$ cat config.mk
export PLATFORM = asap7
export DESIGN_NAME = fetch_mem_unit
export DESIGN_NICKNAME = d
export VERILOG_FILES = /design/src/rtl/fetch_mem_unit.sv
export SDC_FILE = /design/constraint.sdc
export NUM_CORES = 1
export LEC_CHECK = 0
export ABC_AREA = 1
export ABC_CLOCK_PERIOD_IN_PS = 2280
export BUFFER_PORTS_ARGS = -buffer_cell BUFx2_ASAP7_75t_R
export CAP_MARGIN = 20
export CORE_UTILIZATION = 58
export CORNER = TC
export CTS_CLUSTER_DIAMETER = 10
export DETAILED_ROUTE_END_ITERATION = 16
export PLACE_DENSITY = 0.93
export SYNTH_ARGS = -nofsm -noshare
export SYNTH_HDL_FRONTEND = slang
export SYNTH_SLANG_ARGS = --single-unit
$ cat constraint.sdc
# times in ps, capacitances in fF
create_clock -name clk -period 2280 [get_ports clk]
set_clock_uncertainty 20 [all_clocks]
set_input_delay 228 -clock clk [delete_from_list [all_inputs] [get_ports clk]]
set_output_delay 228 -clock clk [all_outputs]
set_load 5 [all_outputs]
$ cat src/rtl/fetch_mem_unit.sv
// fetch_mem_unit: multicycle instruction/data memory front end that issues one bus
// transaction per request, with alignment, error and timeout faults.
module fetch_mem_unit #(
  parameter int          TIMEOUT   = 16,
  parameter logic [31:0] NOP_INSTR = 32'h00000013
) (
  input  logic        clk,
  input  logic        rst,
  input  logic [31:0] PC,
  input  logic [31:0] Adr,
  input  logic [31:0] WriteData,
  input  logic        IrWrite,
  input  logic        AdrSrc,
  input  logic        MemWrite,
  output logic [31:0] Instr,
  output logic [6:0]  Op,
  output logic [2:0]  F3,
  output logic [6:0]  F7,
  output logic [31:0] OldPC,
  output logic [31:0] MemData,
  output logic        Stall,
  output logic        Fault,
  output logic        BusReq,
  output logic        BusWrite,
  output logic [31:0] BusAddr,
  output logic [31:0] BusWData,
  input  logic        BusAck,
  input  logic        BusErr,
  input  logic [31:0] BusRData
);
  localparam int CW = $clog2(TIMEOUT + 1);
  typedef enum logic [1:0] {S_IDLE, S_WAIT, S_DONE, S_FAULT} state_t;
  state_t      r_state, w_next;
  logic [31:0] r_instr, r_oldpc, r_memdata, r_addr, r_wdata, r_pc;
  logic        r_write, r_fetch;
  logic [CW-1:0] r_cnt;
  logic        w_start, w_aligned, w_timeout;
  logic [31:0] w_addr;
  assign w_start   = IrWrite | AdrSrc;
  assign w_addr    = AdrSrc ? Adr : PC;
  assign w_aligned = (w_addr[1:0] == 2'b00);
  assign w_timeout = (r_cnt == CW'(TIMEOUT - 1));
  always_ff @(posedge clk or posedge rst) begin
    if (rst) r_state <= S_IDLE;
    else     r_state <= w_next;
  end
  // An ack always wins over the timeout expiring in the same cycle.
  always_comb begin
    w_next = r_state;
    case (r_state)
      S_IDLE:  w_next = w_start ? (w_aligned ? S_WAIT : S_FAULT) : S_IDLE;
      S_WAIT:  w_next = BusAck ? (BusErr ? S_FAULT : S_DONE) : (w_timeout ? S_FAULT : S_WAIT);
      S_DONE:  w_next = S_IDLE;
      default: w_next = S_FAULT;
    endcase
  end
  always_comb begin
    BusReq = (r_state == S_WAIT);
    Fault  = (r_state == S_FAULT);
    Stall  = (r_state == S_IDLE) ? w_start : (r_state != S_DONE);
  end
  always_ff @(posedge clk or posedge rst) begin
    if (rst) begin
      r_instr   <= NOP_INSTR;
      r_oldpc   <= '0;
      r_memdata <= '0;
      r_addr    <= '0;
      r_wdata   <= '0;
      r_pc      <= '0;
      r_write   <= 1'b0;
      r_fetch   <= 1'b0;
      r_cnt     <= '0;
    end else begin
      if (r_state == S_IDLE && w_start && w_aligned) begin
        r_addr  <= w_addr;
        r_wdata <= WriteData;
        r_write <= AdrSrc & MemWrite;
        r_fetch <= ~AdrSrc;
        r_pc    <= PC;
        r_cnt   <= '0;
      end
      if (r_state == S_WAIT) begin
        if (w_next != S_WAIT) r_write <= 1'b0;
        if (!BusAck) r_cnt <= r_cnt + 1'b1;
        if (BusAck && !BusErr && r_fetch) begin
          r_instr <= BusRData;
          r_oldpc <= r_pc;
        end
        if (BusAck && !BusErr && !r_fetch && !r_write) r_memdata <= BusRData;
      end
    end
  end
  assign Instr    = r_instr;
  assign Op       = r_instr[6:0];
  assign F3       = r_instr[14:12];
  assign F7       = r_instr[31:25];
  assign OldPC    = r_oldpc;
  assign MemData  = r_memdata;
  assign BusWrite = r_write;
  assign BusAddr  = r_addr;
  assign BusWData = r_wdata;
endmodule
==> run summary, run 1 <==
Setup repair after global routing left no endpoint under its margin. In the post-synthesis netlist, the biggest area contributors are DFFASRHQNx1 (53%), AOI21x1 (8.1%), NOR2x1 (6.3%), AO21x1 (5.8%), INVx1 (5.3%). The remaining max-slew budget at the tightest pin came out at -0.0556. The peak ir drop on the vdd network is 0.560 mV.

After detailed routing, the number of remaining DRC violations is 0. The register cell area after layout is 76.2 µm². For this run, the total global-route usage over all layers was measured as 0.119.

The finished cells cover 179 µm². The number of placed instances with taps included came out at approximately 1600. The M3 capacity usage during global routing came out at 0.236. The share of the Yosys chip area taken by registers is 0.530. Traced cell by cell, the critical path runs through BUFx2, INVx2, NOR3x1, OAI21x1, BUFx6f, BUFx3, NOR2x1, AOI21x1. The max-slew violation count came out at 33. The post-synthesis cell type count is 22. At the worst endpoint, the required time is around 2300 ps. The overall power consumption is 0.000196 W. The first global-routing pass estimated 4990 µm of wire. TritonCTS built the clock tree. The mean area per synthesized cell came out at roughly 0.14 µm². The total setup buffers inserted after CTS is 0. The clock slew seen by the registers of the worst setup and hold paths came out at 15 ps. The kind of start point of the critical path is an input port. The post-cts resize count came out at 0. The final period demand of the worst path is 788 ps. CTS built an H-tree with a depth of 1. The tightest min-delay check is of the flop to flop type. The family with the most delay on the worst path is buffers and inverters. The master cell of the clock root buffer is BUFx4. At the placement stage, the worst setup path has a slack of 1427 ps. The layout cell share with drive strength beyond 1 came out at 0.292. The initial utilization of the core area, before any placement, comes to 0.596. The worst path meets setup with roughly 1500 ps of slack. The post-route setup TNS came out at 0 ps.

In the global route stage, M4 resource usage came out at 0.0582. The number of maximum-capacitance constraint violations is 0. Once detailed placement completed, the half-perimeter wirelength came to 2280 µm. After the first detailed-routing iteration, the DRC count stood at roughly 280. For this design, the CTS-stage hold fixing added 0 buffers. The M2 routing resource usage after global routing is 0.262. The detailed-route vias per instance came out at between 6 and 7. The via count is roughly 10000.

The maximum count of clock buffers along a single path is 3. The count of port buffers added during placement is 315. The total inserted antenna cells came out at 0. Of all nets on the critical path, the largest fanout is between 100 and 150. The number of nets in the final layout came out at between 1500 and 2000. The via count of the first global-routing pass came out at 9989. The largest single stage delay on the critical path is 137 ps. The power density relative to cell area is 1090 nW/µm². The insertion delay of the later-clocked pin in the worst-skew pair is 94 ps. The total of warnings raised by yosys is 1.

The placed instances occupy a cell area of around 170 µm². The static power due to leakage came out at 151 nW. Of all cell types, the one taking the most synthesized area is DFFASRHQNx1. The post-route fraction of the period consumed by the critical path came out at 0.346. Static timing analysis puts the maximum clock frequency at 1.27 GHz. TritonCTS created 24 clock buffers. The routability congestion estimate is ~0.57. Entering global routing, the biggest net connects around 120 pins. The mapped cell area came out at between 100 and 150 µm². The synthesis-to-layout area growth is 24.9%.

The worst setup path is of the input port to flop kind. The signal arrival time at the worst endpoint is ~830 ps. The I/O pin total is approximately 320. The x dimension of the die is roughly 18 µm. The routed length per instance is about 2 µm. The total die area is between 300 and 400 µm². The global routing stage identified its most utilized layer as M2. The final layout contains routed wiring with a total length of around 3100 µm. In this run the standard cell core region covers roughly 240 µm².

The post-synthesis sequential element count is ~200. In this run the vertical extent of the chip is 17.7 µm. The post-route non-filler standard cell count is 1613. The measured slew at the worst slew-check pin is around 340 ps.

Counting every sink on the clock net gives 201. The overflow left after global routing is 0. The count of standard-cell rows came out at 57.

The final number of setup-violating endpoints came out at 0. The area of the multi-input gates is 53.3 µm². The run finished, with violations left. The final hold violation count is 0. The combined buffer and inverter count along the critical path came out at 4. The synthesized instance count is around 1000. Among all stages on the critical path, the largest delay is contributed by BUFx3. The portion of synthesized cell area occupied by the leading cell type is 0.530. The remaining number of nets flagged by the antenna check after routing came out at 0. The number of filler instances in the final layout came out at roughly 1100. STA classifies the critical path endpoint as a flop.

Before antenna repair, the detailed router went through 4 iterations. The final reports fail on slew limit.
==> registers in the layout, summed over array words and instances (netlist names) <==
name / count
BusAddr: 32
BusWData: 32
Instr: 32
MemData: 32
OldPC: 32
r_pc: 32
r_cnt: 5
r_state: 2
BusWrite: 1
r_fetch: 1
==> Yosys cell counts (all sizes together) <==
cell,count
AND2,66
AND3,2
AO21,95
AOI21,100
AOI22,2
BUF,80
DFFASRHQN,201
INV,176
NAND2,78
NAND3,4
NOR2,104
NOR3,2
OA21,2
OAI21,34
OR2,1
OR3,67
TIEHI,1
==> through the flow <==
stage | hold slack (ps) | util
6_report | 36.0 | 0.744
3_5_place_dp | 36.6 | 0.718
3_3_place_gp | 36.1 | 0.718
2_1_floorplan | 34.8 | -
4_1_cts | 36.2 | 0.744
5_1_grt | 37.8 | 0.744
==> logic make-up (layout without fill, tap and decap cells) <==
kind of cell	count (synthesis)	in the layout	share of synthesized area
simple gates	324	324	0.201
buf+inv	256	540	0.0984
compound gates	233	233	0.170
other cells	1	201	0.000305
flops	201	201	0.530
==> final cells by class <==
class,count,share of cell area
Sequential cell,201,0.425
Clock inverter,1,0.000488
Tie cell,201,0.0490
Clock buffer,41,0.0344
Inverter,176,0.0433
Timing Repair Buffer,322,0.132
Multi-Input combinational cell,557,0.297
Tap cell,114,0.0185
==> final timing paths <==
check                                   startpoint                      end  slack, ps  cells after the start
max reg2reg                   r_state[0]$_DFF_PP0_     r_pc[15]$_DFFE_PP0P_       1712                      7
min in group asynchronous                      rst    Instr[31]$_DFFE_PP0P_        150                      2
min                        MemData[17]$_DFFE_PP0P_  MemData[17]$_DFFE_PP0P_         36                      1
max                                         AdrSrc     r_pc[15]$_DFFE_PP0P_       1492                      8
min reg2reg                MemData[17]$_DFFE_PP0P_  MemData[17]$_DFFE_PP0P_         36                      1
max in group asynchronous                      rst    OldPC[12]$_DFFE_PP0P_       1862                      3
==> metal layers <==
layer  routed length (µm)  vias to the layer above
M7                      0                        -
M6                      0                        2
M5                    136                        4
M4                    485                      182
M3                   1500                      873
M2                   1020                     5469
M1                      -                     3847
==> power breakdown <==
group	switching [W]	internal, W
Clock	0.0000359	0.0000504
Combinational	0.0000135	0.00000733
Sequential	0.00000193	0.0000868
Total	0.0000514	0.000145
==> cells in the final DEF (no fill, tap or decap), types with 4 or more instances in the layout <==
cell type	synthesis	final
INVx1	175	173
DFFASRHQNx1	201	201
AOI21x1	100	100
BUFx8	0	29
NOR2x1	103	103
OAI21x1	34	34
AO21x1	95	95
NAND3x1	4	4
BUFx2	62	323
AND2x2	66	66
TIEHIx1	1	201
NAND2x1	78	78
OR3x1	67	67
BUFx3	12	4
Power figures use the tool's default switching activity.
==> run 2, diff against run 1 <==
Settings changed: ABC_CLOCK_PERIOD_IN_PS 2280 to 750, CORE_UTILIZATION 58 to 54, PLACE_DENSITY 0.93 to 0.88.
Clock period 2280 ps to 750 ps, I/O delays scaled along.
==> run summary, run 2 (synthesis results as in run 1) <==
The static power due to leakage is 166 nW (was 151 nW). The most common library cell in the layout ignoring fill and taps is BUFx2 (unchanged). The number of iterations in the first detailed-routing pass came to 4 (unchanged). The number of clock sinks came out at 201 (unchanged). The remaining max-slew budget at the tightest pin came out at 0.184 (was -0.0556). The maximum level of the CTS H-tree came to 1 (unchanged). The total track usage is 0.126 (was 0.119). RSZ-0062 raised after global routing: false (unchanged).

The count of port buffers added during placement came out at 315 (unchanged). The detailed-route wire length is 3600 µm (was 3140 µm). The number of DRC markers after the initial detailed-route iteration came out at 208 (was 284). The remaining number of nets flagged by the antenna check after routing is 0 (unchanged). The final hold violation count came out at 0 (unchanged). The critical path endpoint category is an output pin (was flop). The maximum clock frequency came out at around 2.1 GHz. The register cell area after layout was 76.2 µm² (unchanged). The wire length of the first global-routing pass came out at 5650 µm (was 4990 µm).

The placeable core area came out at 263 µm² (was 241 µm²). The power density relative to cell area came out at 3190 nW/µm² (was 1090 nW/µm²). The initial standard-cell utilization of the core was 0.546 (was 0.596). The number of nets in the final layout came out at 1817 (was 1618). The largest stage delay on the critical path is 127 ps (was 137 ps). The via count came to 11500 (was 10400). The via count of the first global-routing pass is 10800 (was 9989). The final number of setup-violating endpoints was 0 (unchanged).

The post-route setup TNS came out at 0 ps (unchanged). The cell area after placement came to 174 µm² (was 173 µm²). The overflow left after global routing came to 0 (unchanged). The summed area of non-filler cells in the final layout is 194 µm² (was 179 µm²). The routed length per instance is 1.98 µm (was 1.95 µm).

The post-route non-filler standard cell count is 1818 (was 1613). The class of the tightest hold or removal check is input port to flop (was flop to flop). The half-perimeter wire length of the detailed placement result came to 2310 µm (was 2280 µm). The clock slew seen by the registers of the worst setup and hold paths is 16 ps (was 15 ps). The master cell of the clock root buffer is BUFx4 (unchanged). The combined buffer and inverter count along the critical path was 1 (was 4).

Cells along the critical path: NOR2x1, BUFx2 (was BUFx2, INVx2, NOR3x1, OAI21x1, BUFx6f, BUFx3, NOR2x1, AOI21x1). The TritonCTS buffer count came to 24 (unchanged). The remaining design rule violation count is 0 (unchanged).

The number of maximum-capacitance constraint violations is 0 (unchanged). The routability congestion estimate is 0.561 (was 0.575). The x dimension of the die came out at 18.3 µm (was 17.7 µm). Result of the run: completed (was finished with violations). The y dimension of the die is 18.3 µm (was 17.7 µm).

The layout cell share with drive strength beyond 1 is 0.375 (was 0.292). The total die area is 335 µm² (was 315 µm²). The post-route fraction of the period consumed by the critical path came out at 0.624. The clock tree from TritonCTS is built (unchanged). The maximum fanout along the worst path came out at 33 (was 123).

The max-slew violation count is 0 (was 33). Commonest cells after routing, fill and taps aside: BUFx2 (518), DFFASRHQNx1 (201), TIEHIx1 (201) (was BUFx2 (323), DFFASRHQNx1 (201), TIEHIx1 (201)). The largest net degree at the start of global routing came to 117 (was 124). The maximum count of clock buffers along a single path came out at 3 (unchanged).

The slowest library cell on the worst path is NOR2x1 (was BUFx3). The number of placed instances with taps included is 1580 (was 1571). The measured slew at the worst slew-check pin is 261 ps (was 338 ps).

The signal arrival time at the worst endpoint is 373 ps (was 835 ps). The count of standard-cell rows came to 60 (was 57). The final period demand of the worst path came out at roughly 470 ps. The kind of start point of the critical path was a flop (was input port). The detailed-route vias per instance came out at 6.35 (was 6.43). The number of filler instances in the final layout came out at 1093 (was 1105). The synthesis-to-layout area growth is 35.3% (was 24.9%). The required time at the endpoint of the critical path was 655 ps (was 2327 ps).

The critical setup path kind is flop to output pin (was input port to flop). The peak ir drop on the vdd network came out at 1.93 mV (was 0.560 mV). The I/O pin total came out at 316 (unchanged). The total inserted antenna cells is 0 (unchanged). The area of the multi-input gates is 53.3 µm² (unchanged). The family with the most delay on the worst path was simple AND/OR/NAND/NOR gates (was buffers and inverters). The insertion delay of the later-clocked pin in the worst-skew pair is 95 ps (was 94 ps).
run 2: cell count changes in the layout (fill, tap and decap cells not counted), sizes merged:
cell / delta
BUF: +199
run 2: power by group:
group          internal (W)  switching (W)  leakage (nW)
logic             0.0000351      0.0000470           119
registers          0.000264     0.00000606          38.8
clock network      0.000156       0.000111          8.38
total              0.000455       0.000164           166
run 2: per-stage QoR:
| step | power (W) | util | setup slack, ps | hold slack (ps) |
|---|---|---|---|---|
| final | 0.000620 | 0.738 | 282 | 3.66 |
| after detailed placement | 0.000339 | 0.660 | 242 | 36.6 |
| after global routing | 0.000634 | 0.738 | 263 | -0.813 |
| after global placement | 0.000339 | 0.660 | 245 | 36.1 |
| after CTS | 0.000618 | 0.736 | 278 | 0.0463 |
| after floorplan | 0.000317 | - | 270 | 34.8 |
run 2: repair_timing:
| item | in CTS | in global routing |
|---|---|---|
| hold buffers | 188 | 8 |
| hold endpoints to repair | 132 | 10 |
| gates resized for setup | 0 | 0 |
| setup buffers | 0 | 0 |
run 2: cell type report:
type / instances / share of cell area
Inverter: 176 / 0.0401
Sequential cell: 201 / 0.392
Tie cell: 201 / 0.0452
Clock buffer: 41 / 0.0323
Tap cell: 120 / 0.0180
Multi-Input combinational cell: 557 / 0.274
Clock inverter: 1 / 0.000375
Timing Repair Buffer: 521 / 0.198
run 2: tightest hold or removal path: stages:
cell and delay [ps]:
BUFx2 15, BUFx2 20, NAND2x1 13, OAI21x1 8
run 2: path summary, 6_finish.rpt:
path	startpoint	end	slack, ps	depth (start not counted)
worst max-delay path	r_state[0]$_DFF_PP0_	BusReq	282	2
worst min-delay path	BusRData[5]	MemData[5]$_DFFE_PP0P_	4	4
worst max register to register	r_state[0]$_DFF_PP0_	MemData[31]$_DFFE_PP0P_	298	5
worst min register to register	MemData[13]$_DFFE_PP0P_	MemData[13]$_DFFE_PP0P_	36	1
max in group asynchronous	rst	BusAddr[20]$_DFFE_PP0P_	515	5
min in group asynchronous	rst	Instr[5]$_DFFE_PP0P_	10	4
run 2: routing by layer:
metal	GRT usage	wire (µm)
M3	0.263	1820
M7	0	0
M6	0	0
M4	0.0548	547
M5	0.0331	142
M2	0.270	1080
